The PDK used here is ASAP7 with modified .lib files: the timing, capacitance and power values were changed, while the .lef, .gds and wire RC files are unchanged. All results below are for the modified .lib, and differ from what the original PDK gives.

[config.mk]
export PLATFORM = asap7
export DESIGN_NAME = debounce_arbiter_flat
export DESIGN_NICKNAME = d
export VERILOG_FILES = /design/src/rtl/debounce_pkg.sv /design/src/rtl/debounce_arbiter_if.sv /design/src/rtl/debounce_arbiter_rr_picker.sv /design/src/rtl/debounce_arbiter.sv /design/src/flat_wrapper.sv
export SDC_FILE = /design/constraint.sdc
export NUM_CORES = 1
export LEC_CHECK = 0
export BC_NLDM_LIB_FILES = /design/modified/asap7sc7p5t_AO_RVT_FF_nldm_211120.lib /design/modified/asap7sc7p5t_INVBUF_RVT_FF_nldm_220122.lib /design/modified/asap7sc7p5t_OA_RVT_FF_nldm_211120.lib /design/modified/asap7sc7p5t_SIMPLE_RVT_FF_nldm_211120.lib /design/modified/asap7sc7p5t_SEQ_RVT_FF_nldm_220123.lib
export BUFFER_PORTS_ARGS = -buffer_cell BUFx2_ASAP7_75t_R
export CAP_MARGIN = 20
export CORE_UTILIZATION = 39
export CORNER = BC
export CTS_BUF_LIST = BUFx16f_ASAP7_75t_R
export CTS_CLUSTER_SIZE = 20
export DETAILED_ROUTE_END_ITERATION = 6
export GPL_TIMING_DRIVEN = 0
export SYNTH_ARGS = -nofsm -noshare
export SYNTH_HDL_FRONTEND = slang
export SYNTH_SLANG_ARGS = --single-unit
[constraint.sdc]
# times in ps, capacitances in fF
create_clock -name clk -period 210 [get_ports clk]
set_input_delay 63 -clock clk [delete_from_list [all_inputs] [get_ports clk]]
set_output_delay 63 -clock clk [all_outputs]
set_load 2 [all_outputs]
[src/rtl/debounce_pkg.sv]
// Shared types, width helper and default counter widths for debounce_arbiter.
package debounce_pkg;

   typedef enum logic {
      ST_IDLE  = 1'b0,
      ST_COUNT = 1'b1
   } state_e;

   localparam int unsigned CNT_W_HW  = 20;
   localparam int unsigned CNT_W_SIM = 4;

   // ceil(log2(n)) with a floor of 1 so a single button still has a 1-bit index
   function automatic int unsigned idx_width(input int unsigned n);
      int unsigned w;
      w = 1;
      while ((1 << w) < n) w++;
      return w;
   endfunction

endpackage

[src/rtl/debounce_arbiter_if.sv]
// Button/press-event bundle for debounce_arbiter; abort_cnt exists only with DEB_ABORT_CNT_EN.
interface debounce_arbiter_if
   import debounce_pkg::*;
#(
   parameter int unsigned N_BTN = 4,
   parameter int unsigned IDX_W = idx_width(N_BTN)
);
   logic [N_BTN-1:0] btn_in;
   logic             press_valid;
   logic [IDX_W-1:0] press_id;
   logic             busy;
   logic [IDX_W-1:0] grant_id;
`ifdef DEB_ABORT_CNT_EN
   logic [7:0]       abort_cnt;
`endif

   modport master (
      output btn_in,
`ifdef DEB_ABORT_CNT_EN
      input  abort_cnt,
`endif
      input  press_valid, press_id, busy, grant_id
   );

   modport slave (
      input  btn_in,
`ifdef DEB_ABORT_CNT_EN
      output abort_cnt,
`endif
      output press_valid, press_id, busy, grant_id
   );
endinterface

[src/rtl/debounce_arbiter_rr_picker.sv]
// Combinational round-robin picker: first set request scanning from rr_ptr upward, modulo N_BTN.
module rr_picker
#(
   parameter int unsigned N_BTN = 4,
   parameter int unsigned IDX_W = 2
) (
   input  logic [N_BTN-1:0] req,
   input  logic [IDX_W-1:0] rr_ptr,
   output logic             any_req,
   output logic [IDX_W-1:0] pick_idx
);

   int unsigned idx;

   always_comb begin
      any_req  = |req;
      pick_idx = rr_ptr;
      idx      = 0;
      for (int unsigned off = N_BTN; off > 0; off--) begin
         // scan backwards so the last hit is the one closest to rr_ptr
         idx = (32'(rr_ptr) + off - 1) % N_BTN;
         if (req[IDX_W'(idx)]) pick_idx = IDX_W'(idx);
      end
   end

endmodule

[src/rtl/debounce_arbiter.sv]
// N-button debouncer sharing one counter, granted round-robin to pending buttons.
// Optional DEB_ABORT_CNT_EN adds a saturating count of bounce aborts.
module debounce_arbiter
   import debounce_pkg::*;
#(
   parameter int unsigned N_BTN = 4,
   parameter int unsigned CNT_W = CNT_W_HW,
   parameter int unsigned IDX_W = idx_width(N_BTN)
) (
   input  logic             clk,
   input  logic             resetn,
   debounce_arbiter_if.slave bus
);

   localparam logic [CNT_W-1:0] CNT_MAX = {CNT_W{1'b1}};

   state_e           state_q,       state_d;
   logic [CNT_W-1:0] cnt_q,         cnt_d;
   logic [IDX_W-1:0] rr_ptr_q,      rr_ptr_d;
   logic [N_BTN-1:0] done_mask_q,   done_mask_d;
   logic [IDX_W-1:0] grant_id_q,    grant_id_d;
   logic             press_valid_q, press_valid_d;
   logic [IDX_W-1:0] press_id_q,    press_id_d;
   logic             busy_q,        busy_d;
`ifdef DEB_ABORT_CNT_EN
   logic [7:0]       abort_cnt_q,   abort_cnt_d;
`endif

   logic [N_BTN-1:0] req;
   logic             any_req;
   logic [IDX_W-1:0] pick_idx;

   assign req = bus.btn_in & ~done_mask_q;

   rr_picker #(.N_BTN(N_BTN), .IDX_W(IDX_W)) u_picker (
      .req      (req),
      .rr_ptr   (rr_ptr_q),
      .any_req  (any_req),
      .pick_idx (pick_idx)
   );

   always_ff @(posedge clk) begin
      if (!resetn) begin
         state_q       <= ST_IDLE;
         cnt_q         <= '0;
         rr_ptr_q      <= '0;
         done_mask_q   <= '0;
         grant_id_q    <= '0;
         press_valid_q <= 1'b0;
         press_id_q    <= '0;
         busy_q        <= 1'b0;
`ifdef DEB_ABORT_CNT_EN
         abort_cnt_q   <= '0;
`endif
      end else begin
         state_q       <= state_d;
         cnt_q         <= cnt_d;
         rr_ptr_q      <= rr_ptr_d;
         done_mask_q   <= done_mask_d;
         grant_id_q    <= grant_id_d;
         press_valid_q <= press_valid_d;
         press_id_q    <= press_id_d;
         busy_q        <= busy_d;
`ifdef DEB_ABORT_CNT_EN
         abort_cnt_q   <= abort_cnt_d;
`endif
      end
   end

   always_comb begin
      state_d       = state_q;
      cnt_d         = cnt_q;
      rr_ptr_d      = rr_ptr_q;
      grant_id_d    = grant_id_q;
      press_valid_d = 1'b0;
      press_id_d    = press_id_q;
      // a released button re-arms on any edge it is seen low
      done_mask_d   = done_mask_q & bus.btn_in;
`ifdef DEB_ABORT_CNT_EN
      abort_cnt_d   = abort_cnt_q;
`endif

      case (state_q)
         ST_IDLE: begin
            if (any_req) begin
               grant_id_d = pick_idx;
               cnt_d      = '0;
               rr_ptr_d   = (pick_idx == IDX_W'(N_BTN - 1)) ? '0 : pick_idx + IDX_W'(1);
               state_d    = ST_COUNT;
            end
         end
         ST_COUNT: begin
            if (!bus.btn_in[grant_id_q]) begin
               cnt_d   = '0;
               state_d = ST_IDLE;
`ifdef DEB_ABORT_CNT_EN
               if (abort_cnt_q != 8'hFF) abort_cnt_d = abort_cnt_q + 8'd1;
`endif
            end else if (cnt_q == CNT_MAX) begin
               press_valid_d           = 1'b1;
               press_id_d              = grant_id_q;
               done_mask_d[grant_id_q] = 1'b1;
               cnt_d                   = '0;
               state_d                 = ST_IDLE;
            end else begin
               cnt_d = cnt_q + CNT_W'(1);
            end
         end
         default: state_d = ST_IDLE;
      endcase

      busy_d = (state_d == ST_COUNT);
   end

   assign bus.press_valid = press_valid_q;
   assign bus.press_id    = press_id_q;
   assign bus.busy        = busy_q;
   assign bus.grant_id    = grant_id_q;
`ifdef DEB_ABORT_CNT_EN
   assign bus.abort_cnt   = abort_cnt_q;
`endif

endmodule

[src/flat_wrapper.sv]
// flat-port wrapper written by rule: the top's interface ports become plain ports
module debounce_arbiter_flat import debounce_pkg::*;
#(
   parameter int unsigned N_BTN = 4,
   parameter int unsigned CNT_W = CNT_W_HW,
   parameter int unsigned IDX_W = idx_width(N_BTN)
)
  (clk, resetn, bus_btn_in, bus_press_valid, bus_press_id, bus_busy, bus_grant_id);
  debounce_arbiter_if #(.N_BTN(N_BTN), .IDX_W(IDX_W)) bus_i ();
  input  logic clk;
  input  logic resetn;
  input wire logic [$bits(bus_i.btn_in)-1:0] bus_btn_in;
  output wire logic [$bits(bus_i.press_valid)-1:0] bus_press_valid;
  output wire logic [$bits(bus_i.press_id)-1:0] bus_press_id;
  output wire logic [$bits(bus_i.busy)-1:0] bus_busy;
  output wire logic [$bits(bus_i.grant_id)-1:0] bus_grant_id;
  assign bus_i.btn_in = bus_btn_in;
  assign bus_press_valid = bus_i.press_valid;
  assign bus_press_id = bus_i.press_id;
  assign bus_busy = bus_i.busy;
  assign bus_grant_id = bus_i.grant_id;
  debounce_arbiter #(.N_BTN(N_BTN), .CNT_W(CNT_W), .IDX_W(IDX_W)) u_core (.clk(clk), .resetn(resetn), .bus(bus_i));
endmodule
[asap7_excerpts/config.mk]
# From asap7/config.mk (excerpt)
# A value set with ?= is a default, which the design's own settings replace.
export DONT_USE_CELLS          = *x1p*_ASAP7* *xp*_ASAP7*
export DONT_USE_CELLS          += SDF* ICG*
export IO_PLACER_H             ?= M4
export IO_PLACER_V             ?= M5
export PLACE_DENSITY ?= 0.60
export MIN_ROUTING_LAYER       ?= M2
export MIN_CLK_ROUTING_LAYER   ?= M4
export MAX_ROUTING_LAYER       ?= M7
[asap7_excerpts/tech.lef]
# From asap7/lef/asap7_tech_1x_201209.lef (excerpt)
LAYER M2
  TYPE ROUTING ;
  DIRECTION HORIZONTAL ;
  WIDTH 0.018 ;
  PITCH 0.045 0.036 ;
END M2
LAYER M3
  TYPE ROUTING ;
  DIRECTION VERTICAL ;
  PITCH 0.036 ;
  WIDTH 0.018 ;
END M3
LAYER M4
  TYPE ROUTING ;
  DIRECTION HORIZONTAL ;
  PITCH 0.048 ;
  WIDTH 0.024 ;
END M4
LAYER M5
  TYPE ROUTING ;
  DIRECTION VERTICAL ;
  PITCH 0.048 ;
  WIDTH 0.024 ;
END M5
LAYER M6
  TYPE ROUTING ;
  DIRECTION HORIZONTAL ;
  PITCH 0.064 ;
  WIDTH 0.032 ;
END M6
LAYER M7
  TYPE ROUTING ;
  DIRECTION VERTICAL ;
  PITCH 0.064 ;
  WIDTH 0.032 ;
  TYPE ROUTING ;
  DIRECTION VERTICAL ;
END M7
# From asap7/lef/asap7sc7p5t_28_R_1x_220121a.lef (excerpt)
SITE asap7sc7p5t
  CLASS CORE ;
  SIZE 0.054 BY 0.270 ;
END asap7sc7p5t
[asap7_excerpts/setRC.tcl]
# From asap7/setRC.tcl (excerpt)
# kohm/um and fF/um, for estimates until the routed wires are extracted.
set_layer_rc -layer M2 -resistance 4.62311E-02 -capacitance 1.84542E-01
set_layer_rc -layer M3 -resistance 3.63251E-02 -capacitance 1.53955E-01
set_layer_rc -layer M4 -resistance 2.03083E-02 -capacitance 1.89434E-01
set_layer_rc -layer M5 -resistance 1.93005E-02 -capacitance 1.71593E-01
set_layer_rc -layer M6 -resistance 1.18619E-02 -capacitance 1.76146E-01
set_layer_rc -layer M7 -resistance 1.25311E-02 -capacitance 1.47030E-01
set_wire_rc -signal -resistance 3.23151E-02 -capacitance 1.73323E-01
set_wire_rc -clock -resistance 5.13971E-02 -capacitance 1.44549E-01
[asap7_excerpts/modified/cells.lib]
/* modified .lib: these are not the original PDK's values */
/* Excerpt of the modified library that the flow read. Cells: for some kinds of gate, the type with
   the most total area after synthesis of run 1. It also covers part of the worst setup path after
   layout of run 1. Delay tables are given for some arcs of that path, cut to the rows and columns
   near its slews and loads. The other tables are samples, cut to their first index points. All
   files have the units and conditions of the first. Everything else is left out. */
/* /design/modified/asap7sc7p5t_AO_RVT_FF_nldm_211120.lib (modified) */
library (asap7sc7p5t_AO_RVT_FF_nldm_211120) {
  delay_model : table_lookup;
  capacitive_load_unit (1,ff);
  leakage_power_unit : "1pW";
  time_unit : "1ps";
  voltage_unit : "1V";
  input_threshold_pct_fall : 50;
  input_threshold_pct_rise : 50;
  nom_voltage : 0.77;
  output_threshold_pct_fall : 50;
  output_threshold_pct_rise : 50;
  slew_lower_threshold_pct_fall : 10;
  slew_lower_threshold_pct_rise : 10;
  slew_upper_threshold_pct_fall : 90;
  slew_upper_threshold_pct_rise : 90;
  lu_table_template (delay_template_7x7_x1) {
    variable_1 : input_net_transition;
    variable_2 : total_output_net_capacitance;
  }
  cell (AOI21x1_ASAP7_75t_R) {
    area : 0.11664;
    leakage_power () {
      value : 70.2896;
    }
    pin (Y) {
      direction : output;
      function : "(!A1 * !B) + (!A2 * !B)";
      timing () {
        related_pin : "A1";
        timing_sense : negative_unate;
        timing_type : combinational;
        cell_rise (delay_template_7x7_x1) {
          index_1 ("5, 10, 20");
          index_2 ("0.72, 1.44");
          values ( \
            "10.0162, 12.8396", \
            "11.5263, 14.3985", \
            "13.6152, 17.0017" \
          );
        }
      }
    }
    pin (A1) {
      direction : input;
      capacitance : 1.27698;
      rise_capacitance : 1.25998;
      fall_capacitance : 1.27698;
    }
    pin (A2) {
      direction : input;
      capacitance : 1.12246;
      rise_capacitance : 1.12151;
      fall_capacitance : 1.12246;
    }
    pin (B) {
      direction : input;
      capacitance : 1.27887;
      rise_capacitance : 1.27887;
      fall_capacitance : 1.2763;
    }
  }
}
/* /design/modified/asap7sc7p5t_INVBUF_RVT_FF_nldm_220122.lib (modified) */
library (asap7sc7p5t_INVBUF_RVT_FF_nldm_211120) {
  lu_table_template (delay_template_7x7_x1) {
    variable_1 : input_net_transition;
    variable_2 : total_output_net_capacitance;
  }
  cell (BUFx2_ASAP7_75t_R) {
    area : 0.0729;
    leakage_power () {
      value : 71.3225;
    }
    pin (Y) {
      direction : output;
      function : "A";
    }
    pin (A) {
      direction : input;
      capacitance : 0.582812;
      rise_capacitance : 0.582812;
      fall_capacitance : 0.582473;
    }
  }
  cell (BUFx3_ASAP7_75t_R) {
    area : 0.08748;
    pin (Y) {
      direction : output;
      function : "A";
      timing () {
        related_pin : "A";
        timing_sense : positive_unate;
        timing_type : combinational;
        cell_fall (delay_template_7x7_x1) {
          index_1 ("5, 10, 20");
          index_2 ("1.44, 2.88");
          values ( \
            "9.61849, 10.8907", \
            "10.8935, 12.1666", \
            "13.3301, 14.6002" \
          );
        }
      }
    }
    pin (A) {
      direction : input;
      capacitance : 0.700448;
      rise_capacitance : 0.7003;
      fall_capacitance : 0.700448;
    }
  }
  cell (INVx1_ASAP7_75t_R) {
    area : 0.04374;
    leakage_power () {
      value : 13.0465;
    }
    pin (Y) {
      direction : output;
      function : "!A";
      timing () {
        related_pin : "A";
        timing_sense : negative_unate;
        timing_type : combinational;
        cell_rise (delay_template_7x7_x1) {
          index_1 ("5, 10, 20");
          index_2 ("0.72, 1.44");
          values ( \
            "7.36173, 10.1609", \
            "9.45669, 12.5445", \
            "12.4215, 16.5231" \
          );
        }
      }
    }
    pin (A) {
      direction : input;
      capacitance : 0.690553;
      rise_capacitance : 0.690515;
      fall_capacitance : 0.690553;
    }
  }
}
/* /design/modified/asap7sc7p5t_OA_RVT_FF_nldm_211120.lib (modified) */
library (asap7sc7p5t_OA_RVT_FF_nldm_211120) {
  lu_table_template (delay_template_7x7_x1) {
    variable_1 : input_net_transition;
    variable_2 : total_output_net_capacitance;
  }
  cell (OA211x2_ASAP7_75t_R) {
    area : 0.11664;
    leakage_power () {
      value : 52.7376;
    }
    pin (Y) {
      direction : output;
      function : "(A1 * B * C) + (A2 * B * C)";
      timing () {
        related_pin : "A1";
        timing_sense : positive_unate;
        timing_type : combinational;
        cell_rise (delay_template_7x7_x1) {
          index_1 ("5, 10, 20");
          index_2 ("1.44, 2.88, 5.76");
          values ( \
            "14.9064, 17.1275, 20.7959", \
            "15.9996, 18.147, 21.833", \
            "18.1043, 20.3038, 23.976" \
          );
        }
      }
    }
    pin (A1) {
      direction : input;
      capacitance : 0.395051;
      rise_capacitance : 0.391746;
      fall_capacitance : 0.395051;
    }
    pin (A2) {
      direction : input;
      capacitance : 0.416406;
      rise_capacitance : 0.416149;
      fall_capacitance : 0.416406;
    }
    pin (B) {
      direction : input;
      capacitance : 0.319022;
      rise_capacitance : 0.319022;
      fall_capacitance : 0.314112;
    }
    pin (C) {
      direction : input;
      capacitance : 0.326501;
      rise_capacitance : 0.326501;
      fall_capacitance : 0.320574;
    }
  }
}
/* /design/modified/asap7sc7p5t_SIMPLE_RVT_FF_nldm_211120.lib (modified) */
library (asap7sc7p5t_SIMPLE_RVT_FF_nldm_250407) {
  lu_table_template (delay_template_7x7) {
    variable_1 : input_net_transition;
    variable_2 : total_output_net_capacitance;
  }
  power_lut_template (power_template_7x7) {
    variable_1 : input_transition_time;
    variable_2 : total_output_net_capacitance;
  }
  cell (AND4x2_ASAP7_75t_R) {
    area : 0.11664;
    cell_leakage_power : 41.2636;
    leakage_power () {
      value : 41.2636;
    }
    pin (Y) {
      direction : output;
      function : "(A * B * C * D)";
      timing () {
        related_pin : "A";
        timing_sense : positive_unate;
        timing_type : combinational;
        cell_rise (delay_template_7x7) {
          index_1 ("5, 10");
          index_2 ("1.44, 2.88, 5.76");
          values ( \
            "20.7427, 23.5929, 28.2259", \
            "21.766, 24.613, 29.2463" \
          );
        }
      }
      internal_power () {
        related_pin : "D";
        rise_power (power_template_7x7) {
          index_1 ("5, 10, 20");
          index_2 ("1.44, 2.88");
          values ( \
            "0.668294, 0.670546", \
            "0.658585, 0.6613", \
            "0.64745, 0.649748" \
          );
        }
      }
    }
    pin (A) {
      direction : input;
      capacitance : 0.656848;
      rise_capacitance : 0.655768;
      fall_capacitance : 0.656848;
    }
    pin (B) {
      direction : input;
      capacitance : 0.613642;
      rise_capacitance : 0.613642;
      fall_capacitance : 0.602716;
    }
    pin (C) {
      direction : input;
      capacitance : 0.611367;
      rise_capacitance : 0.611367;
      fall_capacitance : 0.600087;
    }
    pin (D) {
      direction : input;
      capacitance : 0.629098;
      rise_capacitance : 0.629098;
      fall_capacitance : 0.616871;
    }
  }
  cell (NAND2x1_ASAP7_75t_R) {
    area : 0.08748;
    cell_leakage_power : 41.623;
    leakage_power () {
      value : 41.623;
    }
    pin (Y) {
      direction : output;
      function : "(!A) + (!B)";
      timing () {
        related_pin : "A";
        timing_sense : negative_unate;
        timing_type : combinational;
        cell_rise (delay_template_7x7) {
          index_1 ("5, 10");
          index_2 ("0.72, 1.44");
          values ( \
            "10.159, 12.7819", \
            "12.3061, 14.9447" \
          );
        }
      }
      internal_power () {
        related_pin : "B";
        rise_power (power_template_7x7) {
          index_1 ("5, 10, 20");
          index_2 ("0.72, 1.44");
          values ( \
            "0.33151, 0.362447", \
            "0.302356, 0.329198", \
            "0.29205, 0.308108" \
          );
        }
      }
    }
    pin (A) {
      direction : input;
      capacitance : 0.981872;
      rise_capacitance : 0.981872;
      fall_capacitance : 0.951232;
    }
    pin (B) {
      direction : input;
      capacitance : 0.9833;
      rise_capacitance : 0.981835;
      fall_capacitance : 0.9833;
    }
  }
  cell (NOR2x1_ASAP7_75t_R) {
    area : 0.08748;
    cell_leakage_power : 22.4777;
    leakage_power () {
      value : 22.4777;
    }
    pin (Y) {
      direction : output;
      function : "(!A * !B)";
      timing () {
        related_pin : "A";
        timing_sense : negative_unate;
        timing_type : combinational;
        cell_rise (delay_template_7x7) {
          index_1 ("5, 10, 20");
          index_2 ("0.72, 1.44, 2.88");
          values ( \
            "7.13901, 9.12662, 13.0141", \
            "8.42133, 10.4724, 14.3794", \
            "10.0734, 12.5188, 16.8601" \
          );
        }
      }
    }
    pin (A) {
      direction : input;
      capacitance : 1.18749;
      rise_capacitance : 1.1475;
      fall_capacitance : 1.18749;
    }
    pin (B) {
      direction : input;
      capacitance : 1.20357;
      rise_capacitance : 1.20357;
      fall_capacitance : 1.20143;
    }
  }
  cell (OR3x1_ASAP7_75t_R) {
    area : 0.08748;
    cell_leakage_power : 33.4911;
    leakage_power () {
      value : 33.4911;
    }
    pin (Y) {
      direction : output;
      function : "(A) + (B) + (C)";
      timing () {
        related_pin : "C";
        timing_sense : positive_unate;
        timing_type : combinational;
        cell_fall (delay_template_7x7) {
          index_1 ("20, 40");
          index_2 ("0.72, 1.44, 2.88");
          values ( \
            "23.452, 26.134, 30.6072", \
            "26.1306, 28.9011, 33.5035" \
          );
        }
      }
    }
    pin (A) {
      direction : input;
      capacitance : 0.568715;
      rise_capacitance : 0.568715;
      fall_capacitance : 0.567646;
    }
    pin (B) {
      direction : input;
      capacitance : 0.533473;
      rise_capacitance : 0.52327;
      fall_capacitance : 0.533473;
    }
    pin (C) {
      direction : input;
      capacitance : 0.562253;
      rise_capacitance : 0.550852;
      fall_capacitance : 0.562253;
    }
  }
  cell (OR5x1_ASAP7_75t_R) {
    area : 0.11664;
    pin (Y) {
      direction : output;
      function : "(A) + (B) + (C) + (D) + (E)";
      timing () {
        related_pin : "A";
        timing_sense : positive_unate;
        timing_type : combinational;
        cell_fall (delay_template_7x7) {
          index_1 ("10, 20");
          index_2 ("0.72, 1.44, 2.88");
          values ( \
            "27.1112, 30.4521, 35.8603", \
            "29.7464, 33.0866, 38.4832" \
          );
        }
      }
    }
    pin (A) {
      direction : input;
      capacitance : 0.493586;
      rise_capacitance : 0.493586;
      fall_capacitance : 0.491929;
    }
    pin (B) {
      direction : input;
      capacitance : 0.454556;
      rise_capacitance : 0.444643;
      fall_capacitance : 0.454556;
    }
    pin (C) {
      direction : input;
      capacitance : 0.452812;
      rise_capacitance : 0.442418;
      fall_capacitance : 0.452812;
    }
    pin (D) {
      direction : input;
      capacitance : 0.453166;
      rise_capacitance : 0.441964;
      fall_capacitance : 0.453166;
    }
    pin (E) {
      direction : input;
      capacitance : 0.488635;
      rise_capacitance : 0.47672;
      fall_capacitance : 0.488635;
    }
  }
  cell (XOR2x2_ASAP7_75t_R) {
    area : 0.16038;
    cell_leakage_power : 72.5512;
    leakage_power () {
      value : 72.5512;
    }
    pin (Y) {
      direction : output;
      function : "(A * !B) + (!A * B)";
      timing () {
        related_pin : "A";
        timing_sense : non_unate;
        timing_type : combinational;
        cell_rise (delay_template_7x7) {
          index_1 ("5, 10");
          index_2 ("1.44, 2.88, 5.76");
          values ( \
            "18.542, 20.6172, 24.1497", \
            "19.7198, 21.7983, 25.3302" \
          );
        }
      }
    }
    pin (A) {
      direction : input;
      capacitance : 0.796661;
      rise_capacitance : 0.734975;
      fall_capacitance : 0.796661;
    }
    pin (B) {
      direction : input;
      capacitance : 0.865392;
      rise_capacitance : 0.865392;
      fall_capacitance : 0.86016;
    }
  }
}
/* /design/modified/asap7sc7p5t_SEQ_RVT_FF_nldm_220123.lib (modified) */
library (asap7sc7p5t_SEQ_RVT_FF_nldm_220123) {
  lu_table_template (delay_template_7x7) {
    variable_1 : input_net_transition;
    variable_2 : total_output_net_capacitance;
  }
  power_lut_template (passive_power_template_7x1) {
    variable_1 : input_transition_time;
  }
  cell (DFFHQNx1_ASAP7_75t_R) {
    area : 0.2916;
    leakage_power () {
      value : 82.8839;
    }
    pin (QN) {
      direction : output;
      function : "IQN";
      timing () {
        related_pin : "CLK";
        timing_sense : non_unate;
        timing_type : rising_edge;
        cell_fall (delay_template_7x7) {
          index_1 ("5, 10");
          index_2 ("1.44, 2.88");
          values ( \
            "36.1469, 41.9812", \
            "37.6903, 43.526" \
          );
        }
      }
    }
    pin (CLK) {
      direction : input;
      capacitance : 0.54811;
      rise_capacitance : 0.543321;
      fall_capacitance : 0.54811;
      internal_power () {
        when : "(!D * !QN)";
        fall_power (passive_power_template_7x1) {
          index_1 ("5, 10, 20");
          values ( \
            "1.24089, 1.23088, 1.22196" \
          );
        }
      }
    }
    pin (D) {
      direction : input;
      capacitance : 0.652417;
      rise_capacitance : 0.652417;
      fall_capacitance : 0.650219;
    }
    ff (IQN,IQNN) {
      clocked_on : "CLK";
      next_state : "!D";
    }
  }
}
# results with the modified .lib
# After elaboration in Yosys (flattened, before gate mapping)
# Index checks and enable logic that the tools add are counted.
# W data, S select, Z words.
[op_classes] n_eq_ne=3 mux=29 addsub=10 n_lt_le_gt_ge=6 reduce_logical=5 bitwise_logic=5
[ops] cell="$mux W20" n=3
[ops] cell="$pmux W20 S2" n=1
[ops] cell="$add A20 B1 Y20 const B" n=1
[ops] cell="$eq A20 B20 Y1 const B" n=1
[ops] cell="$lt A2 B3 Y1 const B" n=5
[ops] cell="$mux W4" n=3
[ops] cell="$bmux W1 S2" n=5
[ops] cell="$mux W1" n=10
[ops] cell="$mux W2" n=5
[ops] cell="$and A4 B4 Y4" n=2
[ops] cell="$sub A2 B1 Y2 const B" n=4
[ops] cell="$add A2 B1 Y2 const B" n=3
[ops] cell="$reduce_and A3 Y1" n=2
[ops] cell="$add A2 B2 Y2 const B" n=2
[ops] cell="$not A4 Y4" n=1
[ops] cell="$or A4 B4 Y4" n=1
[ops] cell="$reduce_or A4 Y1" n=1
[ops] cell="$demux W1 S2" n=1
[ops] cell="$eq A2 B2 Y1 const B" n=1
[ops] cell="$ge A2 B1 Y1 const B" n=1
[ops] cell="$ne A2 B1 Y1 const B" n=1
[ops] cell="$pmux W1 S2" n=1
[ops] cell="$reduce_and A2 Y1" n=1
[ops] cell="$logic_and A1 B1 Y1" n=1
[ops] cell="$not A1 Y1" n=1
[totals] inputBits=6 word_cells=65 register_bits=32

# Longest topological paths before layout
# Gate-level depths: netlist of run 1.
[depth] ltp_word=10 mapped_depth=8

# Cells and area by module
# From an unflattened synthesis of run 1, not the netlist that was laid out.
[hier_totals] cells_unflattened=194 hier_area_um2=24.363
[by_module_without_submodules] mod="debounce_arbiter" instances=1 area_each_um2=22.672 seq_area_each_um2=9.331 cells_per_inst=177
[by_module_without_submodules] mod="rr_picker" instances=1 area_each_um2=1.691 seq_area_each_um2=0.000 cells_per_inst=17

# Worst setup path before layout of run 1
# No wires, ideal clock.
[synth_timing] kind="register to register" startpoint="register u_core.cnt_q[2]" endpoint="register u_core.cnt_q[14]" setup_slack_ps=-13.7 path_stages_with_launch=9 setup_ps=5.2 arrival_time_ps=218.5 synth_period_minus_slack_ps=223.7 path_cell_list="DFFHQNx1 OR5x1 OR3x1 BUFx3 OR5x1 BUFx3 AO21x1 BUFx3 AND4x2"
[synth_via] elab_chain_cells=4 elab_cells_between_ends=5
[synth_lines] item="start: declaration" line_no="debounce_arbiter.sv:18" text="logic [CNT_W-1:0] cnt_q, cnt_d;"
[synth_lines] item="start signal: assignment" line_no="debounce_arbiter.sv:57" text="cnt_q <= cnt_d;"
[synth_lines] item="$add A20 B1 Y20 / $eq A20 B20 Y1 (equally long branches)" line_no="debounce_arbiter.sv:106, debounce_arbiter.sv:99"
[synth_lines] item="$mux W20 (*)" line_no="debounce_arbiter.sv:99" text="end else if (cnt_q == CNT_MAX) begin"
[synth_lines] item="$mux W20 (*)" line_no="debounce_arbiter.sv:93" text="if (!bus.btn_in[grant_id_q]) begin"
[synth_lines] item="$pmux W20 S2 (*)" line_no="debounce_arbiter.sv:83" text="case (state_q)"
# Every way passes the cells marked *; elsewhere a longest branch is shown, timed or not.
# A chain may end at the register's enable or synchronous reset.

# Worst setup path after layout of run 1
[layout_timing] startpoint="register u_core.cnt_q[0]" endpoint="register u_core.done_mask_q[2]"
[layout_via] elab_chain_cells=4
[layout_lines] item="$eq A20 B20 Y1" line_no="debounce_arbiter.sv:99"
[layout_lines] item="$mux W4" line_no="debounce_arbiter.sv:99"
[layout_lines] item="$mux W4" line_no="debounce_arbiter.sv:93"
[layout_lines] item="$mux W4" line_no="debounce_arbiter.sv:83"
[layout_lines] item="end signal: assignment" line_no="debounce_arbiter.sv:59" text="done_mask_q <= done_mask_d;"
[layout_lines] item="end: declaration" line_no="debounce_arbiter.sv:20" text="logic [N_BTN-1:0] done_mask_q, done_mask_d;"
# Every way passes these cells.

# Cells and area after synthesis of run 1, for the excerpt's cell types
[synth_cells_by_type] lib_cell="DFFHQNx1" n=32 area_um2=9.331
[synth_cells_by_type] lib_cell="AND4x2" n=13 area_um2=1.516
[synth_cells_by_type] lib_cell="NAND2x1" n=15 area_um2=1.312
[synth_cells_by_type] lib_cell="OR3x1" n=15 area_um2=1.312
[synth_cells_by_type] lib_cell="XOR2x2" n=5 area_um2=0.802
[synth_cells_by_type] lib_cell="AOI21x1" n=6 area_um2=0.700
[synth_cells_by_type] lib_cell="OA211x2" n=6 area_um2=0.700
[synth_cells_by_type] lib_cell="INVx1" n=14 area_um2=0.612
[synth_cells_by_type] lib_cell="BUFx2" n=8 area_um2=0.583
[synth_cells_by_type] lib_cell="OR5x1" n=4 area_um2=0.467
[synth_cells_by_type] lib_cell="BUFx3" n=4 area_um2=0.350
[synth_cells_by_type] lib_cell="NOR2x1" n=3 area_um2=0.262
[synth_cells_by_type] lib_cell="other types (18)" n=53 area_um2=5.949
[synth_cells_by_type] lib_cell="total" n=178 area_um2=23.897

# Slew, load and delay along the final worst setup path of run 1
# With extracted wires. A load is pins plus wire; the timer also models wire resistance, so a delay can differ from the table's value at that load.
[layout_path_start] kind="register to register" launch_clk_at_ps=24.1
[layout_arcs] lib_cell="DFFHQNx1" arc="CLK->QN" edges="rise->fall" wire_delay_in_ps=0.0 input_slew_ps=6.1 load_fF=1.50 cell_delay_ps=36.7
[layout_arcs] lib_cell="OR5x1" arc="E->Y" edges="fall->fall" wire_delay_in_ps=0.1 input_slew_ps=17.9 load_fF=2.80 cell_delay_ps=43.4
[layout_arcs] lib_cell="OR3x1" arc="C->Y" edges="fall->fall" wire_delay_in_ps=0.4 input_slew_ps=23.9 load_fF=1.61 cell_delay_ps=27.1
[layout_arcs] lib_cell="OR5x1" arc="A->Y" edges="fall->fall" wire_delay_in_ps=0.2 input_slew_ps=14.0 load_fF=1.20 cell_delay_ps=30.3
[layout_arcs] lib_cell="BUFx3" arc="A->Y" edges="fall->fall" wire_delay_in_ps=0.2 input_slew_ps=14.8 load_fF=2.08 cell_delay_ps=12.6
[layout_arcs] lib_cell="BUFx6f" arc="A->Y" edges="fall->fall" wire_delay_in_ps=0.1 input_slew_ps=5.6 load_fF=6.13 cell_delay_ps=10.3
[layout_arcs] lib_cell="OR4x1" arc="B->Y" edges="fall->fall" wire_delay_in_ps=1.1 input_slew_ps=8.0 load_fF=1.34 cell_delay_ps=28.1
[layout_arcs] lib_cell="AOI21x1" arc="A1->Y" edges="fall->rise" wire_delay_in_ps=0.1 input_slew_ps=14.3 load_fF=0.91 cell_delay_ps=13.2
[layout_capture] arrival_time_ps=228.2 t_required_ps=222.0 setup_slack_ps=-6.2

# results with the modified .lib
==> impl_results.md, run 1 <==
* Status: finished with violations
* Violated checks: setup timing
* Share of cells above drive strength 1 at 43.7%
* Hold Path Stages at 2
* Placement Cell Area at 26.3 um2
* Cell mode on critical path: OR5x1
* Clock tree buffer depth at 2
* GRT overflow at 0
* Site Rows at 28
* CTS tree: built
* Worst path cell trace: OR5x1 -> OR3x1 -> OR5x1 -> BUFx3 -> BUFx6f -> OR4x1 -> AOI21x1
* Peak VDD IR at 9870 uV
* Via Count at 1,694
* Initial Util at 40.7%
* Dpl cells at 245
* HP Start: u_core.cnt_q[19]
* Top cells by area, synth: DFFHQNx1 39%, AND4x2 6.3%, NAND2x1 5.5%
* Worst-path fanout max at 6
* Clock share of power at 43.3%
* R2r startpoint: u_core.cnt_q[0]
* Sw power at 0.000159 W
* Final HPWL DP at 321 um
* Worst-Margin Slew at 57.8 ps
* Rel. slew slack at 81.9%
* Internal reg-to-reg setup slack at -6 ps
* R2r endpoint: u_core.done_mask_q[2]
* Yosys cell types at 30
* Final Hold Viols at 0
* Synth Warn # at 1
* Drt via density at 6.47
* Synthesized area at 23.9 um2
* Sequential fraction of the synthesis area at 39.0%
* Register bit total from synthesis at 32
* Buffers on Ports at 11
* Pint at 0.000762 W
* # hold bufs at CTS at 0
* Post-Syn Nets at 184
* Drt wl/cell at 1.63 um
* Core Area at 58.8 um2
* PwrDens at 31,700 mW/mm2
* CTS H-tree depth at 2
* Setup slack after layout at -6.20 ps
* Antenna Cells at 0
* Largest area contributor in the netlist: DFFHQNx1
* Worst hold endpoint: u_core.cnt_q[19]
* DIE WIDTH at 9.83 um
* GR peak layer: M3
* Avg Cell Area, Syn at 0.134 um2
* Number of I/O pins at 12
* Largest net degree at the start of global routing at 11
* Synth top area share at 39.0%
* CTS Buf Count at 5
* Leakage at 11.4 nW
* Worst reg2reg path depth at 7
* Clk_skew at 2.11 ps
* FF+latch area at 9.33 um2
* TritonRoute pass-1 iters at 3
* Root buffer cell: BUFx16f
* Crit path DAT at 228 ps
* CP Launch Type: flop
* GRT Total Usage at 5.82%
* Placer Congestion at 0.524
* Fill cells at 310
* CP endpoint kind: flop
* GRT M4 Usage at 2.16%
* CP Data Required Time at 222 ps
* Tot Pwr at 0.000921 W
* Area of the multi-input gates at 13.1 um2
* Crit-path slowest cell: OR5x1
* Die area at 96.6 um2
* First DRT Iteration DRCs at 9
* Post-route ant nets at 0
* FMAX at 4630 MHz
* Layout area overhead at 21.6%
* Max stage delay on crit path at 43 ps
* HP Class: flop to flop
* Non-Filler Instances at 262
* Max Slew Vio Count at 0
* Final Setup Violations at 24
* Sink Count at 32
* Gate power share at 11.1%
* Maxcap violations at 0
* RSZ-0062 raised after global routing: true
* GR Util M3 at 12.7%
* Post-Synthesis Cells at 178
* Post-route cell area at 29.1 um2
* Seq pwr share at 45.6%
* Number of global-route vias before repair at 1,697
* Clock transition at the registers of the reported paths at 6 ps
* Sw Ratio at 17.2%
* Final min period at 216 ps
* Nets at 211
* Die height at 9.83 um
* Drc violations at 0
* M2 Use GR at 11.9%
* Final worst-path cycle share at 103%
* Crit path kind: flop to flop
* First-pass GRT wire length at 738 um
* Routed WL at 426 um
* Worst-Skew Late Latency at 25 ps
## registers in the layout (all words and copies together) (netlist names)
name and count:
u_core.bus.busy 1, u_core.bus.grant_id 2, u_core.bus.press_id 2, u_core.bus.press_valid 1, u_core.cnt_q 20, u_core.done_mask_q 4, u_core.rr_ptr_q 2
## power groups by stage
stage	Sequential [W]	Combinational, W	Clock [W]
floorplan	0.000426	0.0000793	0
global placement	0.000427	0.0000933	0
detailed placement	0.000427	0.0000947	0
CTS	0.000420	0.000102	0.000402
global route	0.000419	0.000106	0.000410
finish	0.000420	0.000102	0.000399
## through the flow
| stage | setup TNS (ps) | hold WS (ps) | worst slack [ps] | utilization [%] |
|---|---|---|---|---|
| finish | -84.8 | 42.2 | -6.20 | 49.4 |
| global route | -230 | 43.8 | -11.9 | 49.4 |
| CTS | -263 | 42.3 | -13.2 | 49.3 |
| detailed placement | -687 | 42.1 | -30.3 | 44.8 |
| global placement | -665 | 40.4 | -29.6 | 44.8 |
| floorplan | -292 | 39.5 | -12.3 | - |
## worst max-delay path by stage
stage / start / end / slack, ps / depth (start not counted)
2_1_floorplan: u_core.cnt_q[0] / u_core.cnt_q[14] / -12 / 8
3_3_place_gp: bus_btn_in[0] / u_core.cnt_q[13] / -30 / 7
3_5_place_dp: bus_btn_in[0] / u_core.cnt_q[13] / -30 / 7
4_1_cts: u_core.cnt_q[4] / u_core.done_mask_q[2] / -13 / 8
5_1_grt: u_core.cnt_q[0] / u_core.done_mask_q[2] / -12 / 7
6_report: u_core.cnt_q[0] / u_core.done_mask_q[2] / -6 / 7
## cells in the mapped netlist (all sizes together)
cell type and n:
DFFHQN 32, NAND2 15, OR3 15, INV 14, AND4 13, BUF 12
AND3 8, AND2 7, OR4 7, AOI21 6, OA211 6, AO21 5
OAI21 5, XOR2 5, NOR2 4, OR2 4, OR5 4, AO32 3
OA21 3, AO33 2, AOI22 2, AO221 1, AO31 1, AOI221 1
NAND3 1, NOR3 1, XNOR2 1
## critical path, delay by kind of cell, from the launching register on
family	cells	cell delay, ps
flip-flops	1	37
AND/OR/NAND/NOR	4	129
AO/OA/AOI/OAI	1	13
buffers and inverters	2	23
## logic make-up after synthesis
family,share of synthesized area (%)
compound gates,17.8
xor+xnor,4.03
buf+inv,6.47
flops,39.0
simple gates,32.7
## timing repair
| item | CTS | global route |
|---|---|---|
| pin swaps | 9 | 3 |
| setup buffers | 8 | 2 |
| gates cloned | 2 | 0 |
| setup endpoints to repair | 28 | 28 |
| gates resized for setup | 4 | 0 |
## layout make-up
type                    instances  share of cell area (%)
plain buffers                   9                    2.41
clock buffers                   5                    5.52
clock inverters                 3                   0.602
inverters                      14                    2.11
multi-input cells             120                    45.1
flip-flops and latches         32                    32.1
well taps                      56                    5.62
repair buffers                 23                    6.57
## layout by cell type (no fill, tap or decap), drive strengths merged, types with 6 or more instances in the layout
| cell type | count |
|---|---|
| AND3 | 8 |
| DFFHQN | 32 |
| INV | 17 |
| OR3 | 15 |
| OA211 | 6 |
| NAND2 | 15 |
| BUF | 37 |
| AOI21 | 6 |
| OR4 | 7 |
| AND4 | 13 |
| AND2 | 7 |
## metal layers
metal | vias up | wire length, um
M1 | 698 | -
M2 | 945 | 170
M3 | 42 | 228
M4 | 9 | 21
M5 | 0 | 6
M6 | 0 | 0
M7 | - | 0
No activity file was read; power rests on OpenSTA's default activity.
==> run 2: changes to the inputs <==
- ABC_AREA: not set -> 1
# results with the modified .lib
==> run 2 against run 1 <==
Effect of this change:
- synthesized area rose by 26%
- via count increased by 8.6%
- global-route usage fell by 0.44 points
- setup slack better by 12 ps
- the flow now finishes without violations
- synthesized cell count grew 35%
- register-to-register slack better by 12 ps
- sequential cell count stayed put
- cell count grew 24%
- critical path type unchanged
==> impl_results.md, run 2 <==
* Status: finished clean
* Synth Warn # at 1 (unchanged)
* Hold slack at 35.9 ps (-6.23 ps)
* Antenna Cells at 0 (unchanged)
* First-pass GRT wire length at 782 um (+6.0%)
* Share of cells above drive strength 1 at 37.3% (-6.4 points)
* Post-Syn Nets at 247 (+34%)
* HP Class: flop to flop
* Largest registers: u_core.cnt_q (20), u_core.done_mask_q (4)
* Avg Cell Area, Syn at 0.125 um2 (-7.2%)
* CP Launch Type: flop
* CTS tree: built
* Max Slew Vio Count at 0 (unchanged)
* TritonRoute pass-1 iters at 2 (-1)
* RSZ-0062 raised after global routing: false
* Post-Synthesis Cells at 241 (+35%)
* Layout area overhead at 15.0%
* Worst-Skew Late Latency at 24 ps (about the same)
* Top cells by area, synth: DFFHQNx1 31%, OAI21x1 8.5%, NAND2x1 7.3%
* Final core utilization at 46.0% (-3.5 points)
* Largest area contributor in the netlist: DFFHQNx1
* GRT overflow at 0 (unchanged)
* Site Rows at 32 (+14%)
* Worst-Margin Slew at 51.2 ps (-6.61 ps)
* Crit path DAT at 217 ps (-11 ps)
* Top cells by count, synth: 32 x DFFHQNx1, 32 x INVx1, 25 x NAND2x1, 22 x OAI21x1, 19 x AND2x2
* Root buffer cell: BUFx16f
* Leakage at 12.4 nW (+9.4%)
* Buffers on Ports at 11 (unchanged)
* Drc violations at 0 (unchanged)
* # hold bufs at CTS at 0 (unchanged)
* Final min period at 204 ps (-12.2 ps)
* Register bit total from synthesis at 32 (unchanged)
* Nets at 266 (+26%)
* Placement Cell Area at 32.7 um2 (+24%)
* Peak VDD IR at 9440 uV (-4.4%)
* Commonest non-fill, non-tap cell in the layout: INVx1
* Worst-path fanout max at 10 (+4)
* CP endpoint kind: flop
* Final Hold Viols at 0 (unchanged)
* Die height at 10.8 um (+9.6%)
* Final worst-path cycle share at 97.1% (-5.8 points)
* Commonest non-fill, non-tap cells in the layout: 32 x INVx1, 30 x DFFHQNx1, 25 x NAND2x1
* Max reg flops at 20 (unchanged)
* Drt via density at 5.68 (-12%)
* Clk_skew at 1.51 ps (-0.602 ps)
* First DRT Iteration DRCs at 12 (+3)
* DIE WIDTH at 10.8 um (+9.6%)
* Maxcap violations at 0 (unchanged)
* Synthesized area at 30.0 um2 (+26%)
* Sink Count at 32 (unchanged)
* CP Data Required Time at 223 ps (about the same)
* Core Area at 75.1 um2 (+28%)
* Die area at 116 um2 (+20%)
* Rel. slew slack at 84.0% (+2.1 points)
* PwrDens at 38,100 mW/mm2 (+20%)
* Post-route ant nets at 0 (unchanged)
* FMAX at 4900 MHz (+6.0%)
* Fill cells at 435 (+40%)
* Drt wl/cell at 1.39 um (-15%)
* Placer Congestion at 0.528 (+0.82%)
* Synth top area share at 31.1% (-8.0 points)
* Final HPWL DP at 353 um (+9.8%)
* Number of global-route vias before repair at 1,799 (+6.0%)
* Post-route cell area at 34.5 um2 (+19%)
* Final Setup Violations at 0 (-100%)
* Yosys cell types at 32 (+6.7%)
* Largest Register: u_core.cnt_q
* Clock tree buffer depth at 2 (unchanged)
* CTS Buf Count at 5 (unchanged)
* GRT Total Usage at 5.38% (-0.44 points)
* Clock transition at the registers of the reported paths at 6 ps (about the same)
* Crit path kind: flop to flop
* Routed WL at 449 um (+5.4%)
* Initial Util at 40.0% (-0.69 points)
* Largest net degree at the start of global routing at 11 (unchanged)
* Via Count at 1,840 (+8.6%)
* Number of I/O pins at 12 (unchanged)
* Sequential fraction of the synthesis area at 31.1% (-8.0 points)
* CTS H-tree depth at 2 (unchanged)
* Async SR Flop Fraction at 0% (unchanged)
* Main synth FF type: DFFHQNx1
[run 2: cell count changes after synthesis, sizes merged, moves of 14 or more]
cell / previous run / this run
OAI21: 5 / 22
AND2: 7 / 23
NOR2: 4 / 20
OR3: 15 / 1
INV: 14 / 41
NAND2: 15 / 29
[run 2: final timing paths]
kind	startpoint	slack (ps)	cells past startpoint	end
hold reg to reg	u_core.done_mask_q[1]	36	1	u_core.done_mask_q[1]
setup / recovery	u_core.bus.grant_id[0]	6	10	u_core.cnt_q[5]
hold / removal	u_core.done_mask_q[1]	36	1	u_core.done_mask_q[1]
setup reg to reg	u_core.bus.grant_id[0]	6	10	u_core.cnt_q[5]
[run 2: cell type report]
class	instances	area (um2)	share of cell area, %
clock buffers	5	1.60	4.65
plain buffers	7	0.802	2.32
multi-input cells	161	17.8	51.7
well taps	64	1.87	5.41
inverters	41	2.04	5.91
flip-flops and latches	32	9.36	27.1
repair buffers	12	0.889	2.58
clock inverters	2	0.117	0.338
[run 2: repair_timing]
item,CTS,global route
resized for setup,0,2
setup buffers,0,1
endpoints found under the setup margin,0,5
[run 2: critical path: stages (launching register included)]
cell and delay (ps):
DFFHQNx2 51, INVx5 16, NAND2x1 15, OAI22x1 8, OA21x2 16, OAI21x1 13, INVx2 12, OA21x2 14
BUFx6f 12, BUFx12f 13, AND3x4 16
[run 2: metal layers]
layer / global-route usage, % / wire (um) / vias up
M1: - / - / 800
M2: 13.0 / 209 / 986
M3: 9.71 / 204 / 39
M4: 1.40 / 18 / 15
M5: 2.27 / 16 / 0
M6: 0 / 0 / 0
M7: 0 / 0 / -
[run 2: where the power goes]
group | leakage, nW | switching [W] | total (W) | internal [W]
Sequential | 2.93 | 0.0000199 | 0.000471 | 0.000451
Clock | 1.36 | 0.000105 | 0.000395 | 0.000290
Combinational | 8.13 | 0.000205 | 0.000449 | 0.000244
Total | 12.4 | 0.000330 | 0.00132 | 0.000985
[run 2: kinds of logic (layout without fill, tap and decap cells)]
logic type      after synthesis  after routing  synth area share (%)
xor+xnor                     11             11                  5.88
buf+inv                      48             67                  9.47
simple gates                101            101                  34.5
flops                        32             32                  31.1
compound gates               49             49                  19.0
[run 2: metrics by stage]
step / TNS, ps / worst slack (ps) / power, W / std cells
after floorplan: 0 / 4.59 / 0.000882 / 241
after global placement: -88.4 / -16.8 / 0.000924 / 316
after detailed placement: -100 / -18.1 / 0.000925 / 316
after CTS: 0 / 4.00 / 0.00132 / 323
after global routing: 0 / 0.621 / 0.00135 / 324
final: 0 / 6.03 / 0.00132 / 324
